## config.mk

```make
export PLATFORM = ihp-sg13g2
export DESIGN_NAME = neuron
export DESIGN_NICKNAME = d
export VERILOG_FILES = /design/src/rtl/neuron.sv
export SDC_FILE = /design/constraint.sdc
export NUM_CORES = 1
export LEC_CHECK = 0
export BUFFER_PORTS_ARGS = -buffer_cell sg13g2_buf_4
export CORE_ASPECT_RATIO = 0.8
export CORE_MARGIN = 24
export CORE_UTILIZATION = 30
export DETAILED_ROUTE_END_ITERATION = 10
export GPL_ROUTABILITY_DRIVEN = 0
export REMOVE_ABC_BUFFERS = 1
export SYNTH_ARGS = -nofsm -noshare
export SYNTH_HDL_FRONTEND = slang
export SYNTH_SLANG_ARGS = --single-unit
```

## constraint.sdc

```tcl
create_clock -name clk -period 1.4 [get_ports clk]
set_input_delay 0.07 -clock clk [delete_from_list [all_inputs] [get_ports clk]]
set_output_delay 0.07 -clock clk [all_outputs]
set_load 0.005 [all_outputs]
```

## src/rtl/neuron.sv

```systemverilog
// rtl/neuron.sv - integrate-and-fire neuron with 4-phase req/ack spike channels
module neuron #(
    parameter int weight    = 4,
    parameter int thold     = 8,
    parameter int data_bits = 4,
    parameter int delay_v [3] = '{1, 2, 3}
) (
    input  logic clk,
    input  logic rst,
    input  logic data_in,
    input  logic req_in,
    output logic ack_in,
    output logic data_out,
    output logic req_out,
    input  logic ack_out
);
    typedef enum logic [2:0] {IDLE, CAPTURE, INTEGRATE, EMIT, WAIT_ACK, RELEASE} state_t;

    // A zero stage latency still costs one cycle in its state.
    function automatic logic [15:0] eff_delay(input int d);
        return (d < 1) ? 16'd1 : 16'(d);
    endfunction

    localparam logic [15:0]        load_cap  = eff_delay(delay_v[0]);
    localparam logic [15:0]        load_int  = eff_delay(delay_v[1]);
    localparam logic [15:0]        load_emit = eff_delay(delay_v[2]);
    localparam logic [data_bits:0] weight_x  = (data_bits + 1)'(weight);
    localparam logic [data_bits:0] acc_max   = {1'b0, {data_bits{1'b1}}};

    state_t               state, state_n;
    logic [1:0]           req_sync, ack_sync;
    logic                 req_s, ack_s;
    logic [15:0]          cnt, cnt_n;
    logic                 token, token_n;
    logic                 fire, fire_n;
    logic [data_bits-1:0] acc, acc_n;
    logic                 ack_in_n, req_out_n, data_out_n;
    logic [data_bits:0]   sum;
    logic [data_bits-1:0] sum_sat;
    logic                 expired;

    assign req_s   = req_sync[1];
    assign ack_s   = ack_sync[1];
    assign expired = (cnt <= 16'd1);
    assign sum     = {1'b0, acc} + (token ? weight_x : '0);
    assign sum_sat = (sum > acc_max) ? acc_max[data_bits-1:0] : sum[data_bits-1:0];

    always_comb begin
        state_n    = state;
        cnt_n      = cnt;
        token_n    = token;
        fire_n     = fire;
        acc_n      = acc;
        ack_in_n   = ack_in;
        req_out_n  = req_out;
        data_out_n = data_out;
        case (state)
            IDLE: begin
                if (req_s) begin
                    token_n = data_in;
                    cnt_n   = load_cap;
                    state_n = CAPTURE;
                end
            end
            CAPTURE: begin
                if (expired) begin
                    ack_in_n = 1'b1;
                    cnt_n    = load_int;
                    state_n  = INTEGRATE;
                end else begin
                    cnt_n = cnt - 16'd1;
                end
            end
            INTEGRATE: begin
                if (expired) begin
                    if (32'(sum_sat) >= 32'(thold)) begin
                        fire_n = 1'b1;
                        acc_n  = '0;
                    end else begin
                        fire_n = 1'b0;
                        acc_n  = sum_sat;
                    end
                    cnt_n   = load_emit;
                    state_n = EMIT;
                end else begin
                    cnt_n = cnt - 16'd1;
                end
            end
            EMIT: begin
                if (expired) begin
                    data_out_n = fire;
                    req_out_n  = 1'b1;
                    state_n    = WAIT_ACK;
                end else begin
                    cnt_n = cnt - 16'd1;
                end
            end
            WAIT_ACK: begin
                if (ack_s) begin
                    req_out_n = 1'b0;
                    state_n   = RELEASE;
                end
            end
            RELEASE: begin
                // Both channels must be back to zero before a new token is accepted.
                if (!ack_s && !req_s) begin
                    ack_in_n = 1'b0;
                    state_n  = IDLE;
                end
            end
            default: state_n = IDLE;
        endcase
    end

    always_ff @(posedge clk or negedge rst) begin
        if (!rst) begin
            state    <= IDLE;
            req_sync <= '0;
            ack_sync <= '0;
            cnt      <= '0;
            token    <= 1'b0;
            fire     <= 1'b0;
            acc      <= '0;
            ack_in   <= 1'b0;
            req_out  <= 1'b0;
            data_out <= 1'b0;
        end else begin
            state    <= state_n;
            req_sync <= {req_sync[0], req_in};
            ack_sync <= {ack_sync[0], ack_out};
            cnt      <= cnt_n;
            token    <= token_n;
            fire     <= fire_n;
            acc      <= acc_n;
            ack_in   <= ack_in_n;
            req_out  <= req_out_n;
            data_out <= data_out_n;
        end
    end
endmodule

```

**Word-level counts from Yosys, hierarchy flattened**

Index checks and enable logic that the tools add are counted.

- Bits in registers: 32
- Word-level logic and storage cells: 62

- Add/sub/neg operators: 2
- $lt $le $gt $ge: 3
- Equal/unequal tests: 12
- Mux-type cells: 21
- Reductions and logical operators: 14

Operators with widths:

| cell | number |
|---|---|
| 16-bit 2-to-1 mux | 4 |
| 16-bit case mux with 4 select lines | 1 |
| 3-bit 2-to-1 mux | 7 |
| 3-bit case mux with 6 select lines | 1 |
| 16-bit by 1-bit less-or-equal comparator with 1-bit output (second input constant) | 1 |
| 16-bit by 1-bit subtractor with 16-bit output (second input constant) | 1 |
| 2-bit != test (second input constant) | 7 |
| 3-bit AND reduction | 3 |
| 4-bit 2-to-1 mux | 2 |
| 3-bit by 2-bit == test with 1-bit output (second input constant) | 2 |
| 3-bit == test (second input constant) | 2 |
| 2-bit AND reduction | 3 |
| 6-bit AND reduction | 1 |
| 4-bit by 3-bit adder with 5-bit output | 1 |
| 5-bit by 4-bit > comparator with 1-bit output (second input constant) | 1 |
| 4-bit greater-or-equal comparator (second input constant) | 1 |
| 1-bit 2-to-1 mux | 4 |
| 1-bit case mux with 2 select lines | 2 |
| 2-bit nonzero test | 2 |
| 4-bit nonzero test | 1 |
| 3-bit by 1-bit == test with 1-bit output (second input constant) | 1 |
| 3-bit zero test | 1 |
| 1-bit zero test | 2 |
| 1-bit logical AND | 1 |

**Depth between registers and ports, before layout**

Gate-level depths: netlist of run 1.

- Depth in word-level cells: 6
- Gate-level depth with buffers: 6
- Gate-level depth less buffers: 5

**Worst setup path before layout of run 1**

OpenSTA, ideal clock, no wires.

- Kind: register to register
- Start: register cnt[1]
- End: register cnt[14]
- Library setup time: 0.118 ns
- Arrival: 1.034 ns
- Data required time: 1.282 ns
- Slack: 0.248 ns
- Stages on the path, launching flop included: 7
- Path through: dfrbpq_1 -> nor4_2 -> nand4_1 -> buf_4 -> o21ai_1 -> a21o_1 -> mux2_1

- Cells in the longest elaborated chain, start to end: 3

RTL lines:

| item | line | RTL |
|---|---|---|
| start: declaration | 33 | `logic [15:0] cnt, cnt_n;` |
| start signal: assignment | 131 | `cnt <= cnt_n;` |
| 16-bit by 1-bit subtractor with 16-bit output or 16-bit by 1-bit less-or-equal comparator with 1-bit output (tied branches) | - |  |
| 16-bit 2-to-1 mux, or another cell as far along | 90 | `if (expired) begin` |
| 16-bit case mux with 4 select lines or 3-bit AND reduction (tied branches) | - |  |

Parallel ways exist; a longest one is shown, timed or not. The select of a mux whose other input is x is not followed.
A chain may end at the register's enable or synchronous reset.

**Worst setup path after layout of run 1**

- Start: register cnt[11]
- End: register cnt[2]

- Cells in the longest elaborated chain, start to end: 3

RTL lines:

| item | line | RTL |
|---|---|---|
| 16-bit by 1-bit less-or-equal comparator with 1-bit output (*) | 44 | `assign expired = (cnt <= 16'd1);` |
| 16-bit 2-to-1 mux, or another cell as far along | 75 | `if (expired) begin` |
| 16-bit case mux with 4 select lines or 3-bit AND reduction (tied branches) | - |  |

Every way passes the cells marked *; elsewhere a longest branch is shown, timed or not.

==> results of run 1 <==
timing repair:
action,4_1_cts,5_1_grt
setup endpoints to repair,0,7
resized for setup,0,3
hold endpoints to repair,2,0
hold buffers,2,0
setup buffers,0,2
sequential cells by signal (all words and copies together), names as in the netlist:
register,cells
ack_sync,2
data_out,1
cnt,16
fire,1
token,1
state,3
req_sync,2
acc,1
req_out,1
ack_in,1
cells in the mapped netlist:
library cell | number | area share, %
a21o_1 | 6 | 2.8
a21oi_1 | 8 | 2.7
a221oi_1 | 2 | 1.1
a22oi_1 | 5 | 2.0
and2_1 | 6 | 2.0
and3_1 | 1 | 0.46
and4_1 | 1 | 0.53
buf_1 | 4 | 1.1
buf_2 | 1 | 0.33
buf_4 | 1 | 0.53
dfrbpq_1 | 29 | 52
inv_1 | 8 | 1.6
mux2_1 | 5 | 3.3
nand2_1 | 13 | 3.5
nand2b_1 | 1 | 0.33
nand3_1 | 8 | 2.7
nand4_1 | 1 | 0.40
nor2_1 | 15 | 4.0
nor2b_1 | 1 | 0.33
nor3_1 | 6 | 2.0
nor3_2 | 1 | 0.60
nor4_1 | 4 | 1.6
nor4_2 | 3 | 2.4
o21ai_1 | 24 | 8.0
or2_1 | 3 | 1.0
or3_1 | 3 | 1.4
xnor2_1 | 3 | 1.6
logic make-up (layout without fill, tap and decap cells):
kind of cell,Yosys count,in the layout,synth area share [%]
DFF,29,29,52.0
AOI/OAI and AO/OA,45,45,16.5
buffers and inverters,14,43,3.52
and+or+nand+nor,67,67,23.1
muxes,5,5,3.32
xor gates and xnor gates,3,3,1.59
critical path, delay by kind of cell, from the launching register on:
family,cells,cell delay [ns]
compound gates,3,0.46
buf+inv,1,0.15
flops,1,0.21
simple gates,2,0.35
metrics by stage:
step | utilization (%) | setup WS (ns) | instances
2_1_floorplan | - | 0.104 | 157
3_3_place_gp | 33.9 | 0.116 | 176
3_5_place_dp | 33.9 | 0.0949 | 176
4_1_cts | 36.0 | 0.0975 | 190
5_1_grt | 36.4 | 0.00269 | 192
6_report | 36.4 | 0.115 | 192
layer usage:
layer / vias up / routed length (um) / track usage [%]
Metal5: - / 0 / 0
Metal4: 0 / 49 / 0
Metal3: 14 / 2250 / 5.81
Metal2: 556 / 2090 / 7.62
Metal1: 661 / - / -
worst max path at each step:
stage          startpoint      end  cells past startpoint
2_1_floorplan      cnt[1]  cnt[14]                      5
3_3_place_gp       cnt[1]  cnt[14]                      7
3_5_place_dp       cnt[1]   acc[2]                      6
4_1_cts            cnt[1]   cnt[2]                      6
5_1_grt            cnt[8]   cnt[2]                      6
6_report          cnt[11]   cnt[2]                      6
power by group through the flow:
stage | clock, mW | sequential [mW] | combinational, mW
5_1_grt | 0.480 | 1.74 | 1.46
2_1_floorplan | 0 | 1.70 | 0.884
4_1_cts | 0.447 | 1.71 | 1.24
3_5_place_dp | 0 | 1.72 | 1.23
3_3_place_gp | 0 | 1.72 | 1.23
6_report | 0.436 | 1.71 | 1.30
area by class of cell:
class                           instances  area (um2)
Multi-Input combinational cell        120        1230
Clock buffer                            9         131
Sequential cell                        29        1420
Timing Repair Buffer                   23         238
Inverter                                8        43.5
Clock inverter                          3        16.3
Fill cell                             553        5380
==> out/results.ini, run 1 <==
[layout]
n_antenna_cell = 0
layout_commonest_cell = dfrbpq_1
area_growth_pct = 12.7
fin_area_um2 = 3080
nets = 196
drive_gt1_share_pct = 12.0
final_cell_mix = dfrbpq_1 (29), o21ai_1 (24), buf_4 (16)

[sta]
skew_ns = 0.00238
tightest_slew_ns = 0.274
tns_ns = 0
finalCriticalPeriod_ns = 1.29
maxSlewViolCount = 0
whs_ns = 0.0341
slew-limit-headroom_pct = 89.1
rsz0062_at_grt = false
finalHoldViolCount = 0
finalSetupViolations = 0
period_share_pct = 91.8
fmax_mhz = 778
drv_fanout = 0

[pwr]
clockPowerShare_pct = 12.6
cellPowerDensity_nw_per_um2 = 1120
vdd_drop_max_v = 0.00541
power.internal_mw = 2.32
power_mw = 3.45
p_sw_mw = 1.13
leakage_nw = 348
power_frac_comb_pct = 37.7
swShare_pct = 32.8
p_seq_share_pct = 49.6

[clocking]
h-tree-depth = 3
clock-root-buffer = buf_4
clock-sinks = 29
cts_tree = done
insertion_delay_ns = 0.23
numCtsBuffers = 9
clockBufferDepth = 2
clkTransAtPathRegs_ns = 0.04

[grt]
grt.total_usage_pct = 3.31
grt_pass1_wl_um = 7500
grt_pass1_vias = 1297
grt-ovfl-total = 0
antenna_found_initial = 0
grt_max_degree = 9

[routing]
wl_per_cell_um = 22.9
ant_nets = 0
vias = 1231
finalWirelength_um = 4390
avgViaCountPerCell = 6.41
drc_errors = 0
drt_iter0_markers = 70
first_pass_iters = 4

[worst_setup_path]
crit_path_top_delay_cell = nor4_2
max_stage_delay_ns = 0.22
worstPathCellList = nor4_2 > nand4_1 > buf_2 > a21oi_1 > o21ai_1 > a21o_1
worstSetupEndpointType = register
crit_required_ns = 1.51
worst_r2r_startpoint = cnt[11]
reg2reg_to = cnt[2]
r2r_setup_slack_ns = 0.11
worstPathMaxFanout = 8
arrival_ns = 1.39
setup.worst_path.class = register to register
cp-start-kind = register
reg2reg_depth = 6

[synth]
synth_cell_types = 27
synth_cells = 163
syn_avg_cell_area_um2 = 16.8
synth.ff_latch_count = 29
ys_warn_count = 1
ys_seq_area_share_pct = 52.0
synth.cell_area_um2 = 2730

[place]
place_area_um2 = 2870
portBuffers = 7
dp_hpwl_um = 3280

[worst_hold_path]
holdPathStages = 2
min_from = data_in
hold_end = token
hp-class = input pin to register

[status]
status = complete, no violations

[job]
cap_violations = 0

[die]
io_pins = 8
num_rows = 21
initial_core_util_pct = 32.3
die_x_um = 155
design.die.area_um2 = 20600
die-height_um = 133
n_tap_cell = 0
core_um2 = 8460

No activity file was read; power rests on OpenSTA's default activity.
==> run 2, diff against run 1 <==
--- a/config.mk
+++ b/config.mk
@@ -5,12 +5,14 @@
 export SDC_FILE = /design/constraint.sdc
 export NUM_CORES = 1
 export LEC_CHECK = 0
+export ABC_CLOCK_PERIOD_IN_PS = 1400
 export BUFFER_PORTS_ARGS = -buffer_cell sg13g2_buf_4
 export CORE_ASPECT_RATIO = 0.8
 export CORE_MARGIN = 24
 export CORE_UTILIZATION = 30
 export DETAILED_ROUTE_END_ITERATION = 10
 export GPL_ROUTABILITY_DRIVEN = 0
+export RECOVER_POWER = 25
 export REMOVE_ABC_BUFFERS = 1
 export SYNTH_ARGS = -nofsm -noshare
 export SYNTH_HDL_FRONTEND = slang
==> run 2 against run 1 <==
Compared with the run above:
- sequential power hardly changed
- critical path type unchanged
- core utilization is 0.086 points lower
- non-clock buffer count stayed put
- largest cell class unchanged
- fmax hardly changed
- sequential share of layout area is 0.11 points higher
- first-iteration DRC count stayed put
- worst hold slack hardly changed
- cell count stayed put
- die area stayed put
==> out/results.ini, run 2 (synthesis gave the netlist of run 1 again) <==
[sta]
drv_fanout = 0  ; unchanged
maxSlewViolCount = 0  ; unchanged
tns_ns = 0  ; unchanged
finalCriticalPeriod_ns = 1.28  ; was 1.29 ns
slew-limit-headroom_pct = 89.1  ; about the same
finalHoldViolCount = 0  ; unchanged
finalSetupViolations = 0  ; unchanged
whs_ns = 0.0340  ; was 0.0341 ns
period_share_pct = 91.8  ; about the same
skew_ns = 0.00238  ; about the same
rsz0062_at_grt = false  ; unchanged
fmax_mhz = 778  ; about the same
tightest_slew_ns = 0.274  ; about the same

[routing]
first_pass_iters = 4  ; unchanged
ant_nets = 0  ; unchanged
drt_iter0_markers = 70  ; unchanged
avgViaCountPerCell = 6.41  ; unchanged
finalWirelength_um = 4370  ; was 4390 um
vias = 1231  ; unchanged
drc_errors = 0  ; unchanged
wl_per_cell_um = 22.8  ; was 22.9 um

[clocking]
clock-sinks = 29  ; unchanged
clockBufferDepth = 2  ; unchanged
clock-root-buffer = buf_4  ; unchanged
h-tree-depth = 3  ; unchanged
cts_tree = done  ; unchanged
insertion_delay_ns = 0.23  ; about the same
clkTransAtPathRegs_ns = 0.04  ; about the same
numCtsBuffers = 9  ; unchanged

[worst_setup_path]
setup.worst_path.class = register to register  ; unchanged
crit_required_ns = 1.51  ; about the same
worstPathMaxFanout = 8  ; unchanged
cp-start-kind = register  ; unchanged
crit_path_top_delay_cell = nor4_2  ; unchanged
arrival_ns = 1.39  ; about the same
path_delay_family = compound AO/OA/AOI/OAI gates  ; unchanged
worstSetupEndpointType = register  ; unchanged
max_stage_delay_ns = 0.22  ; about the same
worstPathCellList = nor4_2 > nand4_1 > buf_2 > a21oi_1 > o21ai_1 > a21o_1  ; unchanged
path_buf_inv = 1  ; unchanged

[grt]
grt_max_degree = 9  ; unchanged
grt-ovfl-total = 0  ; unchanged
grt.total_usage_pct = 3.31  ; unchanged
grt_pass1_wl_um = 7500  ; unchanged
antenna_found_initial = 0  ; unchanged
grt_pass1_vias = 1297  ; unchanged

[pwr]
vdd_drop_max_v = 0.00541  ; about the same
clockPowerShare_pct = 12.6  ; about the same
p_sw_mw = 1.13  ; about the same
swShare_pct = 32.8  ; about the same
cellPowerDensity_nw_per_um2 = 1120  ; about the same
leakage_nw = 348  ; about the same
power_mw = 3.44  ; was 3.45 mW
p_seq_share_pct = 49.7  ; was 49.6%
power_frac_comb_pct = 37.7  ; about the same
power.internal_mw = 2.31  ; was 2.32 mW

[layout]
drive_gt1_share_pct = 11.5  ; was 12.0%
finalNonFillerCells = 192  ; unchanged
layout_commonest_cell = dfrbpq_1  ; unchanged
area_growth_pct = 12.4  ; was 12.7%
largest_register = cnt  ; unchanged
n_antenna_cell = 0  ; unchanged
nets = 196  ; unchanged
final_cell_mix = dfrbpq_1 (29), o21ai_1 (24), nor2_1 (15), buf_4 (15), buf_1 (14)  ; was dfrbpq_1 (29), o21ai_1 (24), buf_4 (16)
fillers = 554  ; was 553
reg_top3 = cnt: 16 flops, state: 3 flops  ; unchanged
final_util_pct = 36.3  ; was 36.4%
largest_reg_flops = 16  ; unchanged

[die]
initial_core_util_pct = 32.3  ; unchanged
core_um2 = 8460  ; unchanged
design.die.area_um2 = 20600  ; unchanged
num_rows = 21  ; unchanged
die_x_um = 155  ; unchanged
n_tap_cell = 0  ; unchanged
io_pins = 8  ; unchanged
die-height_um = 133  ; unchanged

[status]
status = complete, no violations  ; unchanged

[place]
portBuffers = 7  ; unchanged
dp_cells = 176  ; unchanged
dp_hpwl_um = 3280  ; unchanged

[worst_hold_path]
hp-class = input pin to register  ; unchanged

[job]
cap_violations = 0  ; unchanged

run 2: cell types whose count changed in the layout (fill, tap and decap cells not counted):
cell	previous run	this run
buf_1	13	14
buf_4	16	15
run 2: final cells by class:
cell class,instances,area [um2],area share [%]
multi-input combinational,120,1230,40.0
inverter,8,43.5,1.42
clock inverter,3,16.3,0.532
clock buffer,9,131,4.25
timing repair buffer,23,230,7.50
sequential,29,1420,46.2
run 2: power groups by stage:
| stage | Clock [mW] | Combinational (mW) | Sequential, mW |
|---|---|---|---|
| after floorplan | 0 | 0.884 | 1.70 |
| after global placement | 0 | 1.23 | 1.72 |
| after detailed placement | 0 | 1.23 | 1.72 |
| after CTS | 0.447 | 1.24 | 1.71 |
| after global routing | 0.480 | 1.46 | 1.74 |
| final | 0.436 | 1.30 | 1.71 |
run 2: per-stage QoR:
| step | setup slack, ns | cell area [um2] |
|---|---|---|
| 3_5_place_dp | 0.0949 | 2870 |
| 5_1_grt | 0.00269 | 3070 |
| 4_1_cts | 0.0975 | 3050 |
| 6_report | 0.115 | 3070 |
| 3_3_place_gp | 0.116 | 2870 |
| 2_1_floorplan | 0.104 | 2680 |
run 2: layer usage:
metal | vias up | track usage, % | wire length, um
Metal4 | 0 | 0 | 55
Metal3 | 16 | 5.81 | 2260
Metal5 | - | 0 | 0
Metal2 | 554 | 7.62 | 2060
Metal1 | 661 | - | -
run 2: worst paths after layout:
check | endpoint | slack (ns) | start | cells past startpoint
max in group asynchronous | state[2] | 0.88 | rst | 3
max reg2reg | cnt[2] | 0.12 | cnt[11] | 6
max | cnt[2] | 0.12 | cnt[11] | 6
min in group asynchronous | cnt[10] | 0.11 | rst | 1
min | token | 0.03 | data_in | 2
min reg2reg | ack_sync[1] | 0.19 | ack_sync[0] | 0
run 2: worst reg2reg max path, stage delays in order, from the launching register on:
cell and delay (ns):
dfrbpq_1 0.21, nor4_2 0.22, nand4_1 0.13, buf_2 0.15, a21oi_1 0.21, o21ai_1 0.12, a21o_1 0.13
run 2: repair_timing:
action                                 4_1_cts  5_1_grt
hold buffers                                 2        0
setup endpoints to repair                    0        7
endpoints found under the hold margin        2        0
setup buffers                                0        2
resized for setup                            0        3
